`src/rtl/imm_gen_pipe.sv`:
```
// RV32I/RV64I immediate generator: decodes the immediate format from the opcode and sign-extends
// the immediate to XLEN. Results leave through a valid/ready stage with one skid entry.
module imm_gen_pipe #(
    parameter int unsigned XLEN  = 32,
    parameter int unsigned CNT_W = 8
) (
    input  logic             clk,
    input  logic             rst_n,
    input  logic             in_valid,
    output logic             in_ready,
    input  logic [31:0]      in_instr,
    output logic             out_valid,
    input  logic             out_ready,
    output logic [XLEN-1:0]  out_imm,
    output logic [2:0]       out_fmt,
    output logic             out_illegal,
    output logic [CNT_W-1:0] illegal_cnt
);

    localparam logic [6:0] OpLoad   = 7'b0000011;
    localparam logic [6:0] OpImm    = 7'b0010011;
    localparam logic [6:0] OpJalr   = 7'b1100111;
    localparam logic [6:0] OpSystem = 7'b1110011;
    localparam logic [6:0] OpStore  = 7'b0100011;
    localparam logic [6:0] OpBranch = 7'b1100011;
    localparam logic [6:0] OpLui    = 7'b0110111;
    localparam logic [6:0] OpAuipc  = 7'b0010111;
    localparam logic [6:0] OpJal    = 7'b1101111;
    localparam logic [6:0] OpReg    = 7'b0110011;

    localparam logic [2:0] FmtR   = 3'd0;
    localparam logic [2:0] FmtI   = 3'd1;
    localparam logic [2:0] FmtS   = 3'd2;
    localparam logic [2:0] FmtB   = 3'd3;
    localparam logic [2:0] FmtU   = 3'd4;
    localparam logic [2:0] FmtJ   = 3'd5;
    localparam logic [2:0] FmtIll = 3'd7;

    logic [31:0]     w_imm32;
    logic [XLEN-1:0] w_imm;
    logic [2:0]      w_fmt;
    logic            w_ill;
    logic            w_in_fire;
    logic            w_out_fire;

    logic             r_main_valid;
    logic [XLEN-1:0]  r_main_imm;
    logic [2:0]       r_main_fmt;
    logic             r_main_ill;
    logic             r_skid_valid;
    logic [XLEN-1:0]  r_skid_imm;
    logic [2:0]       r_skid_fmt;
    logic             r_skid_ill;
    logic [CNT_W-1:0] r_cnt;

    // Every immediate is first assembled sign-extended to 32 bits, then widened to XLEN.
    always_comb begin
        w_imm32 = '0;
        w_fmt   = FmtR;
        w_ill   = 1'b0;
        case (in_instr[6:0])
            OpLoad, OpImm, OpJalr, OpSystem: begin
                w_imm32 = {{20{in_instr[31]}}, in_instr[31:20]};
                w_fmt   = FmtI;
            end
            OpStore: begin
                w_imm32 = {{20{in_instr[31]}}, in_instr[31:25], in_instr[11:7]};
                w_fmt   = FmtS;
            end
            OpBranch: begin
                w_imm32 = {{19{in_instr[31]}}, in_instr[31], in_instr[7], in_instr[30:25],
                           in_instr[11:8], 1'b0};
                w_fmt   = FmtB;
            end
            OpLui, OpAuipc: begin
                w_imm32 = {in_instr[31:12], 12'b0};
                w_fmt   = FmtU;
            end
            OpJal: begin
                w_imm32 = {{11{in_instr[31]}}, in_instr[31], in_instr[19:12], in_instr[20],
                           in_instr[30:21], 1'b0};
                w_fmt   = FmtJ;
            end
            OpReg: begin
                w_fmt = FmtR;
            end
            default: begin
                w_fmt = FmtIll;
                w_ill = 1'b1;
            end
        endcase
    end

    assign w_imm = XLEN'($signed(w_imm32));

    assign w_in_fire  = in_valid & ~r_skid_valid;
    assign w_out_fire = r_main_valid & out_ready;

    always_ff @(posedge clk or negedge rst_n) begin
        if (!rst_n) begin
            r_main_valid <= 1'b0;
            r_main_imm   <= '0;
            r_main_fmt   <= FmtR;
            r_main_ill   <= 1'b0;
            r_skid_valid <= 1'b0;
            r_skid_imm   <= '0;
            r_skid_fmt   <= FmtR;
            r_skid_ill   <= 1'b0;
        end else begin
            // A full skid blocks input, so in_fire cannot coincide with the skid draining.
            if (w_out_fire && r_skid_valid) begin
                r_main_imm   <= r_skid_imm;
                r_main_fmt   <= r_skid_fmt;
                r_main_ill   <= r_skid_ill;
                r_skid_valid <= 1'b0;
            end else if (w_in_fire && (!r_main_valid || w_out_fire)) begin
                r_main_valid <= 1'b1;
                r_main_imm   <= w_imm;
                r_main_fmt   <= w_fmt;
                r_main_ill   <= w_ill;
            end else if (w_in_fire) begin
                r_skid_valid <= 1'b1;
                r_skid_imm   <= w_imm;
                r_skid_fmt   <= w_fmt;
                r_skid_ill   <= w_ill;
            end else if (w_out_fire) begin
                r_main_valid <= 1'b0;
            end
        end
    end

    always_ff @(posedge clk or negedge rst_n) begin
        if (!rst_n) begin
            r_cnt <= '0;
        end else if (w_in_fire && w_ill && (r_cnt != '1)) begin
            r_cnt <= r_cnt + CNT_W'(1);
        end
    end

    assign in_ready    = ~r_skid_valid;
    assign out_valid   = r_main_valid;
    assign out_imm     = r_main_imm;
    assign out_fmt     = r_main_fmt;
    assign out_illegal = r_main_ill;
    assign illegal_cnt = r_cnt;

endmodule

```
`config.mk`:
```
export PLATFORM = ihp-sg13g2
export DESIGN_NAME = imm_gen_pipe
export DESIGN_NICKNAME = d
export VERILOG_FILES = /design/src/rtl/imm_gen_pipe.sv
export SDC_FILE = /design/constraint.sdc
export NUM_CORES = 1
export LEC_CHECK = 0
export ABC_AREA = 1
export CORE_AREA = 18 18 152 155
export CTS_CLUSTER_SIZE = 4
export DETAILED_ROUTE_END_ITERATION = 8
export DIE_AREA = 0 0 170 173
export DONT_BUFFER_PORTS = 1
export PLACE_DENSITY = 0.66
export SYNTH_ARGS = -nofsm -noshare
export SYNTH_HDL_FRONTEND = slang
export SYNTH_SLANG_ARGS = --single-unit
```
`constraint.sdc`:
```
create_clock -name clk -period 1.8 [get_ports clk]
set_input_delay 0.09 -clock clk [delete_from_list [all_inputs] [get_ports clk]]
set_output_delay 0.09 -clock clk [all_outputs]
set_load 0.005 [all_outputs]
```
* After elaboration in Yosys (flattened, before gate mapping) *
Cells that the tools add are included.

word-level totals
  flip-flop bits (word level) = 82
  output and inout port bits = 46
  word-level logic and storage cells = 58

cells by class
  add/subtract/negate cells = 1
  eq/ne operators = 13
  muxes and demuxes = 15
  bitwise operators = 5
  reduce and logical (&&, ||, !) cells = 15

operator list
  cell                 count
  $pmux 32 s5          1
  $mux 32              2
  $eq 7x7->1 const B   4
  $eq 7x6->1 const B   3
  $pmux 3 s6           1
  $eq 7x5->1 const B   2
  $reduce_or 10->1     1
  $mux 1               9
  $add 8x1->8 const B  1
  $ne 8x8->1 const B   1
  $eq 7x2->1 const B   1
  $mux 3               2
  $reduce_and 3->1     2
  $reduce_bool 2->1    3
  $logic_and 1x1->1    4
  $reduce_or 4->1      1
  $not 1->1            3
  $and 1x1->1          2
  $ne 2x1->1 const B   1
  $ne 2x2->1 const B   1
  $reduce_and 2->1     1
  $reduce_or 2->1      1
  $logic_not 1->1      1
  $logic_or 1x1->1     1

* Depth between registers and ports, before layout *
Gate-level depths: netlist (run 1).

  depth after elaboration = 5
  gate-level depth with buffers = 12

* Least setup slack after synthesis (run 1) *
OpenSTA, ideal clock, no wires.

  path type = flip-flop to flip-flop
  start point = register r_cnt[0], in the netlist illegal_cnt[0]
  end point = register r_cnt[0], in the netlist illegal_cnt[0]
  setup time = 0.119 ns
  data arrival time = 0.943 ns
  data required time = 1.681 ns
  setup slack = 0.737 ns
  cell stages (with the launch flop) = 9
  path buffers = 0
  clock period less this slack = 1.063 ns
  cell sequence = dfrbpq_1 nand2_1 nor3_2 nand3_1 nor2_2 nor2_2 nand3_1 nand2_1 nand2_1

on the way
  word-level cells in the longest chain between the ends = 2
  elaborated cells between the ends (all ways) = 3
  classes of those cells = 1 x add/sub; 1 x eq/ne; 1 x reduce/logical

ends and longest elaborated chain
  what                                                                 RTL line  text
  start, declared                                                      54        logic [CNT_W-1:0] r_cnt;
  start signal, assigned                                               136       r_cnt <= r_cnt + CNT_W'(1);
  parallel branches: the longest is 2 deep, another holds $add 8x1->8  -

Several ways; the timed one is not identified.
A chain may end at the register's enable or synchronous reset.

* Worst setup path in the final report (run 1) *
  start point = register r_skid_valid
  end point = register r_main_imm[6], in the netlist out_imm[6]

on the way
  word-level cells in the longest chain between the ends = 4
  elaborated cells between the ends (all ways) = 6
  classes of those cells = 1 x mux; 2 x bitwise; 3 x reduce/logical

ends and longest elaborated chain
  what                                RTL line  text
  start, declared                     50        logic r_skid_valid;
  start signal, assigned              105       r_skid_valid <= 1'b0;
  start signal, assigned              115       r_skid_valid <= 1'b0;
  start signal, assigned              122       r_skid_valid <= 1'b1;
  $not 1->1                           -
  via in_ready                        10        output logic in_ready,
  $and 1x1->1                         96        assign w_in_fire = in_valid & ~r_skid_valid;
  $logic_and 1x1->1                   116       end else if (w_in_fire && (!r_main_valid || w_out_fire)) begin
  $reduce_bool 2->1 (no source line)  -
  end signal, assigned                112       r_main_imm <= r_skid_imm;
  end signal, assigned                118       r_main_imm <= w_imm;
  end, declared                       47        logic [XLEN-1:0] r_main_imm;

The timed path passes the listed nets, and every way through them passes these cells.

==> flow_metrics.py, run 1 <==
metrics = {
    "outcome": {
        "outcome": "finished with violations",
        "violations": "max-fanout violations",
    },
    "grt": {
        "grt_pass1_vias": 3447,
        "globalRoute.totalOverflow": 0,
        "grt_max_degree": 83,
        "grt_pass1_wl_um": 23900,
        "grt_antenna_before_repair": 0,
        "grt_use_total_pct": 7.21,
    },
    "finish": {
        "layout_common_cells": "nand2_1 (209), dfrbpq_1 (82), inv_1 (33), a22oi_1 (33), dlygate4sd3_1 (32)",
        "layout_commonest_cell": "nand2_1",
        "fillers": 1088,
        "syn2layout_area_growth_pct": 13.3,
        "drive_gt1_share_pct": 8.42,
        "nNetsFinal": 570,
        "diodes": 0,
    },
    "setup_path": {
        "slowest_stage": "nor2_1",
        "slowest_delay_ns": 0.26,
        "cp-end-kind": "register",
        "arrival_ns": 1.63,
        "cp_top_family": "simple AND/OR/NAND/NOR gates",
        "worst-path-stages": 7,
        "rr_worst_depth": 7,
        "worst-path-max-fanout": 8,
        "path_cells": "inv_1 > nand2_1 > nor2_1 > nor2_1 > buf_1 > a22oi_1 > o21ai_1",
        "path_class": "register to register",
        "cpMostUsedCell": "nor2_1",
        "path_buf_inv": 2,
        "crit_required_ns": 2.01,
        "regToRegSetupSlack_ns": 0.38,
        "worst_setup_path_start_kind": "register",
    },
    "clocking": {
        "cts_resized": 0,
        "numCtsBuffers": 17,
        "cts_hold_buf": 30,
        "cts_root_buf": "buf_4",
        "cts_buffer_depth": 2,
        "worst_skew_pair.late_latency_ns": 0.33,
        "cts_max_level": 4,
        "cts_tree": "built",
        "cts_setup_buffers": 0,
        "clkTransAtPathRegs_ns": 0.04,
        "cts.sinks": 82,
    },
    "synthesis": {
        "synth_nets": 512,
        "ys_warn_count": 1,
        "syn_avg_cell_area_sq_um": 15.4,
        "synth_cell_type_count": 25,
        "synth_cells": 476,
        "seq_area_frac_synth_pct": 54.8,
        "synth-seq-cells": 82,
        "synthesis.area_sq_um": 7340,
        "synth_top_flop_cell": "dfrbpq_1",
    },
    "route": {
        "routed_wl_um": 15400,
        "via_per_inst": 6.30,
        "first_pass_iters": 5,
        "ant_nets": 0,
        "route.metal4.wl_um": 430,
        "wl_metal3_um": 6550,
        "wl_per_cell_um": 28.1,
        "drc": 0,
        "wl_metal2_um": 8360,
        "vias": 3440,
        "drt_iter0_drc": 187,
    },
    "timing": {
        "setup_viol": 0,
        "drv_fanout": 2,
        "final.setup.tns_ns": 0,
        "rsz0062_at_grt": "no",
        "drv_slew": 0,
        "fmax_mhz": 702,
        "finalHoldViolCount": 0,
        "fin_crit_ns": 1.42,
        "clock_skew_ns": 0.0105,
        "min_period_over_period_pct": 79.1,
        "worst_pin_slew_ns": 0.477,
        "slew-limit-headroom_pct": 81.0,
    },
    "place": {
        "dp_hpwl_um": 11300,
        "port_buffers": 0,
        "finalWeightedCongestion": 0.525,
    },
    "die": {
        "ios": 82,
        "core_area_sq_um": 18200,
        "die-width_um": 170,
        "row_count": 36,
        "die_area_sq_um": 29400,
        "taps": 0,
        "die_h_um": 173,
        "start_util_pct": 40.4,
    },
    "pwr": {
        "power_density_nw_per_um2": 635,
        "power_mw": 5.28,
        "irDropWorstVdd_uv": 12900,
        "p_leak_nw": 660,
    },
    "run": {
        "drv_cap": 0,
    },
    "worst_hold_path": {
        "hold_class": "input pin to register",
        "hold_depth": 4,
    },
}
==> where the power goes <==
group	internal [mW]	switching (mW)	total, mW
Clock	0.693	0.494	1.19
Combinational	0.291	0.474	0.765
Sequential	3.10	0.223	3.32
Total	4.08	1.19	5.28
==> through the flow <==
step	hold WS, ns	util, %	instance area [sq um]	setup slack, ns	cells
after global routing	0.0291	45.8	8310	0.182	546
after CTS	-0.108	45.3	8230	0.343	543
final	0.0260	45.8	8310	0.376	546
after floorplan	0.187	-	7340	0.737	476
after detailed placement	0.209	40.1	7270	0.353	482
after global placement	0.201	40.1	7270	0.415	482
==> path summary, 6_finish.rpt <==
| kind | startpoint | to |
|---|---|---|
| max in group asynchronous | rst_n | out_imm[18] |
| setup reg to reg | r_skid_valid | out_imm[6] |
| min in group asynchronous | rst_n | r_skid_imm[8] |
| hold reg to reg | r_skid_imm[24] | r_skid_imm[24] |
| hold / removal | in_instr[20] | r_skid_imm[11] |
| setup / recovery | r_skid_valid | out_imm[6] |
==> cell type report <==
type                            instances  area (sq um)  share of cell area, %
Multi-Input combinational cell        350          2920                   35.2
Inverter                               23           140                   1.68
Timing Repair Buffer                   60           764                   9.19
Clock inverter                         14          76.2                  0.917
Clock buffer                           17           392                   4.72
Sequential cell                        82          4020                   48.3
==> routing by layer <==
layer / up-vias / GRT usage, % / part of all wire, %
Metal5: - / 0 / 0.19
Metal4: 5 / 0 / 2.8
Metal3: 82 / 10.8 / 43
Metal2: 1625 / 18.9 / 54
Metal1: 1728 / - / -
==> registers in the layout, indices dropped and copies added, names as in the netlist, 3 cells and up <==
name,cells
illegal_cnt,8
out_fmt,3
out_imm,32
r_skid_fmt,3
r_skid_imm,32
==> cells in the mapped netlist, types with 8 or more instances <==
library cell	n	area [sq um]
dfrbpq_1	82	4020
buf_1	8	58.1
nand2_1	209	1520
nor2_1	23	167
inv_1	19	103
a21oi_1	9	81.6
nor2_2	8	87.1
a22oi_1	33	358
nand3_1	21	191
nand2_2	13	142
o21ai_1	15	136
==> tightest hold or removal path: cells and delay by family <==
family	cells	cell delay (ns)
AOI/OAI and AO/OA	1	0.05
and+or+nand+nor	3	0.16
==> cell families after synthesis <==
logic type / count (synthesis) / synth area share [%]
mux: 1 / 0.247
flops: 82 / 54.8
simple gates: 286 / 30.5
buf+inv: 44 / 5.44
xor+xnor: 6 / 1.19
compound gates: 57 / 7.85
Power figures use the tool's default switching activity.
==> inputs of run 2 (changes only) <==
==> config.mk (replaced) <==
export PLATFORM = ihp-sg13g2
export DESIGN_NAME = imm_gen_pipe
export DESIGN_NICKNAME = d
export VERILOG_FILES = /design/src/rtl/imm_gen_pipe.sv
export SDC_FILE = /design/constraint.sdc
export NUM_CORES = 1
export LEC_CHECK = 0
export ABC_AREA = 0
export CORE_AREA = 18 18 148 151
export CTS_CLUSTER_SIZE = 4
export DETAILED_ROUTE_END_ITERATION = 8
export DIE_AREA = 0 0 166 169
export DONT_BUFFER_PORTS = 1
export PLACE_DENSITY = 0.68
export SYNTH_ARGS = -nofsm -noshare
export SYNTH_HDL_FRONTEND = slang
export SYNTH_SLANG_ARGS = --single-unit
==> constraint.sdc (replaced) <==
create_clock -name clk -period 1.2 [get_ports clk]
set_input_delay 0.06 -clock clk [delete_from_list [all_inputs] [get_ports clk]]
set_output_delay 0.06 -clock clk [all_outputs]
set_load 0.005 [all_outputs]
==> run 2 against run 1 <==
Net effect: largest power group unchanged; cell count decreased by 14%; largest cell class unchanged; worst hold slack got worse by 0.20 ns; clock power increased by 50%; the flow finishes with violations (negative hold slack, max-fanout violations); critical endpoint is now illegal_cnt[6]; critical path depth decreased by 2.
==> flow_metrics.py, run 2 <==
metrics = {
    "route": {
        "vias": 3156,
        "routed_wl_um": 14800,
        "drc": 0,
        "drt_iter0_drc": 162,
        "wl_per_cell_um": 31.6,
        "ant_nets": 0,
        "first_pass_iters": 4,
        "via_per_inst": 6.73,
    },
    "grt": {
        "grt_pass1_wl_um": 23100,
        "grt_antenna_before_repair": 0,
        "grt_use_total_pct": 7.31,
        "grt_max_degree": 83,
        "grt_pass1_vias": 3360,
        "globalRoute.totalOverflow": 0,
    },
    "synthesis": {
        "synth_cell_type_count": 33,
        "synth_nets": 428,
        "ys_top_cells_by_area": "dfrbpq_1 (58%), a22oi_1 (8.1%), o21ai_1 (7.6%)",
        "ys_top_cells_by_count": "dfrbpq_1 (82), o21ai_1 (58), nand2_1 (54)",
        "synth.top_cell.area_share_pct": 57.8,
        "synth_top_flop_cell": "dfrbpq_1",
        "synthesis.area_sq_um": 6950,
        "syn_avg_cell_area_sq_um": 17.7,
        "ys_warn_count": 1,
        "synth-seq-cells": 82,
        "synth_top_area_cell": "dfrbpq_1",
        "seq_area_frac_synth_pct": 57.8,
        "synth_cells": 392,
        "synth_most_common_cell": "dfrbpq_1",
    },
    "finish": {
        "fin_util_pct": 48.0,
        "drive_gt1_share_pct": 7.89,
        "syn2layout_area_growth_pct": 15.0,
        "layout_common_cells": "dfrbpq_1 (82), o21ai_1 (58), nand2_1 (54)",
        "layout_commonest_cell": "dfrbpq_1",
        "diodes": 0,
        "nNetsFinal": 493,
        "fin_cells": 469,
    },
    "setup_path": {
        "path_class": "register to register",
        "worst-path-max-fanout": 7,
        "cp-end-kind": "register",
        "regToRegSetupSlack_ns": 0.07,
        "arrival_ns": 1.35,
        "worst_setup_path_start_kind": "register",
        "crit_required_ns": 1.42,
    },
    "timing": {
        "finalHoldWorstSlack_ns": -0.172,
        "slew-limit-headroom_pct": 89.3,
        "fin_crit_ns": 1.13,
        "final.setup.tns_ns": 0,
        "rsz0062_at_grt": "no",
        "min_period_over_period_pct": 93.9,
        "clock_skew_ns": 0.00428,
        "drv_slew": 0,
        "fmax_mhz": 888,
        "drv_fanout": 1,
        "finalHoldViolCount": 82,
        "worst_pin_slew_ns": 0.269,
        "setup_viol": 0,
    },
    "pwr": {
        "power_density_nw_per_um2": 1010,
        "irDropWorstVdd_uv": 11000,
        "p_leak_nw": 587,
    },
    "die": {
        "ios": 82,
        "die_h_um": 169,
        "core_area_sq_um": 16700,
        "die-width_um": 166,
        "start_util_pct": 41.7,
        "taps": 0,
        "row_count": 34,
        "die_area_sq_um": 28100,
    },
    "clocking": {
        "cts_buffer_depth": 2,
        "cts_root_buf": "buf_4",
        "worst_skew_pair.late_latency_ns": 0.34,
        "cts_tree": "built",
        "cts_max_level": 4,
        "cts_hold_buf": 32,
        "cts.sinks": 82,
        "numCtsBuffers": 17,
        "clkTransAtPathRegs_ns": 0.04,
    },
    "place": {
        "dp_hpwl_um": 10700,
        "finalWeightedCongestion": 0.533,
        "port_buffers": 0,
        "dpl.cell_count": 406,
    },
    "outcome": {
        "violations": "negative hold slack, max-fanout violations",
        "outcome": "finished with violations",
    },
    "run": {
        "drv_cap": 0,
    },
    "worst_hold_path": {
        "hold_class": "input pin to asynchronous set/reset pin",
    },
}
## run 2: changes by cell type after synthesis, sizes merged, moves of 8 or more
| cell | change |
|---|---|
| nor2 | -18 |
| a22oi | +19 |
| nand2 | -168 |
| and2 | +8 |
| o21ai | +43 |
| a21oi | +9 |
## run 2: where the power goes
part           switching, mW  internal [mW]
sequential             0.355           4.68
clock                  0.739           1.04
combinational          0.705          0.553
## run 2: layout make-up
cell class              instances  area (sq um)
fillers                       966          8670
flip-flops and latches         82          4020
multi-input cells             265          2550
repair buffers                 73           858
clock buffers                  17           392
inverters                      18          98.0
clock inverters                14          76.2
## run 2: kinds of logic (layout without fill, tap and decap cells)
group	Yosys count	in the layout	synth area share, %
AOI/OAI and AO/OA	132	132	18.9
and+or+nand+nor	124	124	15.5
DFF	82	82	57.8
buffers and inverters	45	122	5.67
muxes	5	5	1.31
xor gates and xnor gates	4	4	0.836
## run 2: routing by layer
layer   up-vias  routed length [um]  GRT usage (%)
Metal1     1603                   -              -
Metal5        -                   0              0
Metal3       48                6430           10.9
Metal2     1505                8190           19.4
Metal4        0                 195         0.0986
## run 2: timing repair
action | in CTS | in global routing
setup endpoints to repair | 0 | 19
hold endpoints to repair | 150 | 78
setup buffers | 0 | 0
gates resized for setup | 0 | 5
## run 2: critical path, cell delays in order, from the launching register on
cell and delay, ns:
dfrbpq_1 0.20, inv_1 0.05, nand2_1 0.10, or4_2 0.33, nor3_2 0.14, mux2_1 0.18
## run 2: final timing paths
check | from | endpoint | cells past startpoint
worst max-delay path | r_skid_valid | illegal_cnt[6] | 5
worst min-delay path | rst_n | illegal_cnt[0] | 0
worst max register to register | r_skid_valid | illegal_cnt[6] | 5
worst min register to register | r_skid_imm[26] | r_skid_imm[26] | 2
max in group asynchronous | rst_n | out_fmt[0] | 0
min in group clk | in_instr[2] | r_skid_imm[0] | 5
## run 2: metrics by stage
step	hold slack (ns)	total power, mW	cell area [sq um]	setup WS, ns
after floorplan	0.143	5.75	6950	0.189
after global placement	0.154	6.17	6990	0.0746
after detailed placement	0.156	6.23	6990	0.0141
after CTS	-0.148	8.10	7980	0.0424
after global routing	-0.159	8.44	7990	0.00397
final	-0.172	8.07	7990	0.0737
==> inputs of run 3 (changes only) <==
--- a/config.mk
+++ b/config.mk
@@ -6,12 +6,14 @@
 export NUM_CORES = 1
 export LEC_CHECK = 0
 export ABC_AREA = 0
+export CELL_PAD_IN_SITES_DETAIL_PLACEMENT = 0
+export CELL_PAD_IN_SITES_GLOBAL_PLACEMENT = 1
 export CORE_AREA = 18 18 148 151
 export CTS_CLUSTER_SIZE = 4
 export DETAILED_ROUTE_END_ITERATION = 8
 export DIE_AREA = 0 0 166 169
 export DONT_BUFFER_PORTS = 1
-export PLACE_DENSITY = 0.68
+export PLACE_DENSITY = 0.81
 export SYNTH_ARGS = -nofsm -noshare
 export SYNTH_HDL_FRONTEND = slang
 export SYNTH_SLANG_ARGS = --single-unit
==> run 3 against run 2 <==
Net effect: the run still ends with negative hold slack, max-fanout violations unresolved; design area increased by 1.6%; power rose by 0.33%; utilization grew 0.77 points; routed wire length is 0.34% lower; register-to-register slack better by 0.03 ns; clock power hardly changed.
==> flow_metrics.py, run 3 (same netlist as run 2, synthesis figures left out) <==
metrics = {
    "timing": {
        "finalHoldWorstSlack_ns": -0.174,
        "fin_crit_ns": 1.09,
        "rsz0062_at_grt": "no",
        "worst_slack_ns": 0.106,
        "fmax_mhz": 914,
        "clock_skew_ns": 0.00453,
        "worst_pin_slew_ns": 0.314,
        "final.setup.tns_ns": 0,
        "drv_slew": 0,
        "drv_fanout": 1,
        "min_period_over_period_pct": 91.2,
        "slew-limit-headroom_pct": 87.5,
        "finalHoldViolCount": 82,
        "setup_viol": 0,
    },
    "outcome": {
        "violations": "negative hold slack, max-fanout violations",
        "outcome": "finished with violations",
    },
    "setup_path": {
        "crit_required_ns": 1.42,
        "worst-path-max-fanout": 5,
        "worst_setup_path_start_kind": "register",
        "r2r_start": "r_skid_valid",
        "cp-end-kind": "register",
        "arrival_ns": 1.31,
        "regToRegSetupSlack_ns": 0.11,
        "rr_endpoint": "illegal_cnt[6]",
        "rr_worst_depth": 5,
        "path_class": "register to register",
    },
    "place": {
        "finalWeightedCongestion": 0.520,
        "port_buffers": 0,
        "place_area_sq_um": 7050,
        "place_ws_ns": 0.0315,
        "dp_hpwl_um": 10400,
    },
    "die": {
        "core_area_sq_um": 16700,
        "die-width_um": 166,
        "ios": 82,
        "row_count": 34,
        "die_h_um": 169,
        "taps": 0,
        "start_util_pct": 41.7,
        "die_area_sq_um": 28100,
    },
    "grt": {
        "grt_use_total_pct": 7.23,
        "globalRoute.totalOverflow": 0,
        "grt_pass1_wl_um": 22900,
        "grt_pass1_vias": 3320,
        "grt_antenna_before_repair": 0,
        "grt_max_degree": 83,
    },
    "route": {
        "drt_iter0_drc": 160,
        "vias": 3187,
        "ant_nets": 0,
        "first_pass_iters": 5,
        "route.metal4.wl_um": 618,
        "drc": 0,
        "wl_metal3_um": 6400,
        "routed_wl_um": 14800,
        "wl_per_cell_um": 31.2,
        "via_per_inst": 6.74,
        "wl_metal2_um": 7740,
    },
    "finish": {
        "layout_common_cells": "dfrbpq_1 (82), o21ai_1 (58), nand2_1 (52), a22oi_1 (52), dlygate4sd3_1 (34)",
        "nNetsFinal": 497,
        "layout_commonest_cell": "dfrbpq_1",
        "fin_area_sq_um": 8120,
        "syn2layout_area_growth_pct": 16.8,
        "drive_gt1_share_pct": 9.94,
        "diodes": 0,
    },
    "clocking": {
        "numCtsBuffers": 17,
        "cts_buffer_depth": 2,
        "worst_skew_pair.late_latency_ns": 0.33,
        "cts_max_level": 4,
        "clkTransAtPathRegs_ns": 0.04,
        "cts_tree": "built",
        "cts.sinks": 82,
        "cts_root_buf": "buf_4",
        "cts_hold_buf": 34,
    },
    "pwr": {
        "p_leak_nw": 581,
        "power_density_nw_per_um2": 997,
        "irDropWorstVdd_uv": 41700,
        "power_mw": 8.10,
    },
    "worst_hold_path": {
        "hold_class": "input pin to asynchronous set/reset pin",
    },
    "run": {
        "drv_cap": 0,
    },
}
==> run 3: stage by stage <==
step / util [%] / hold WS (ns) / cells
after CTS: 48.5 / -0.156 / 470
final: 48.7 / -0.174 / 473
after detailed placement: 42.3 / 0.150 / 405
after floorplan: - / 0.143 / 392
after global placement: 42.3 / 0.147 / 405
after global routing: 48.7 / -0.160 / 473
==> run 3: report_power, final <==
part | total, mW | switching [mW] | internal [mW]
combinational | 1.27 | 0.693 | 0.573
sequential | 5.05 | 0.369 | 4.68
clock | 1.78 | 0.744 | 1.04
total | 8.10 | 1.80 | 6.29
==> run 3: critical path: stages (launching register included) <==
cell and delay, ns:
dfrbpq_1 0.21, inv_1 0.06, nand2_2 0.07, or4_2 0.32
nor3_2 0.14, mux2_1 0.18
==> run 3: area by class of cell <==
type / count / area (sq um)
clock buffer: 17 / 392
clock inverter: 14 / 76.2
fill: 959 / 8540
inverter: 18 / 98.0
multi-input combinational: 265 / 2560
sequential: 82 / 4020
timing repair buffer: 77 / 976
==> run 3: worst max-delay path by stage <==
stage	end	start	slack, ns	depth (start not counted)
4_1_cts	out_imm[19]	r_skid_valid	0.01	7
3_5_place_dp	out_imm[19]	r_skid_valid	0.03	7
3_3_place_gp	illegal_cnt[6]	r_skid_valid	0.06	5
2_1_floorplan	illegal_cnt[6]	r_skid_valid	0.19	6
6_report	illegal_cnt[6]	r_skid_valid	0.11	5
5_1_grt	out_imm[19]	r_skid_valid	0.01	6
==> run 3: what timing repair did <==
item	4_1_cts	5_1_grt
endpoints found under the setup margin	0	22
endpoints found under the hold margin	151	82
setup buffers	0	3
gates resized for setup	0	6
==> run 3: routing by layer <==
layer	share of wire, %	GRT usage [%]	vias up
Metal1	-	-	1618
Metal2	52	19.0	1475
Metal3	43	10.9	94
Metal4	4.2	0.214	0
Metal5	0	0	-
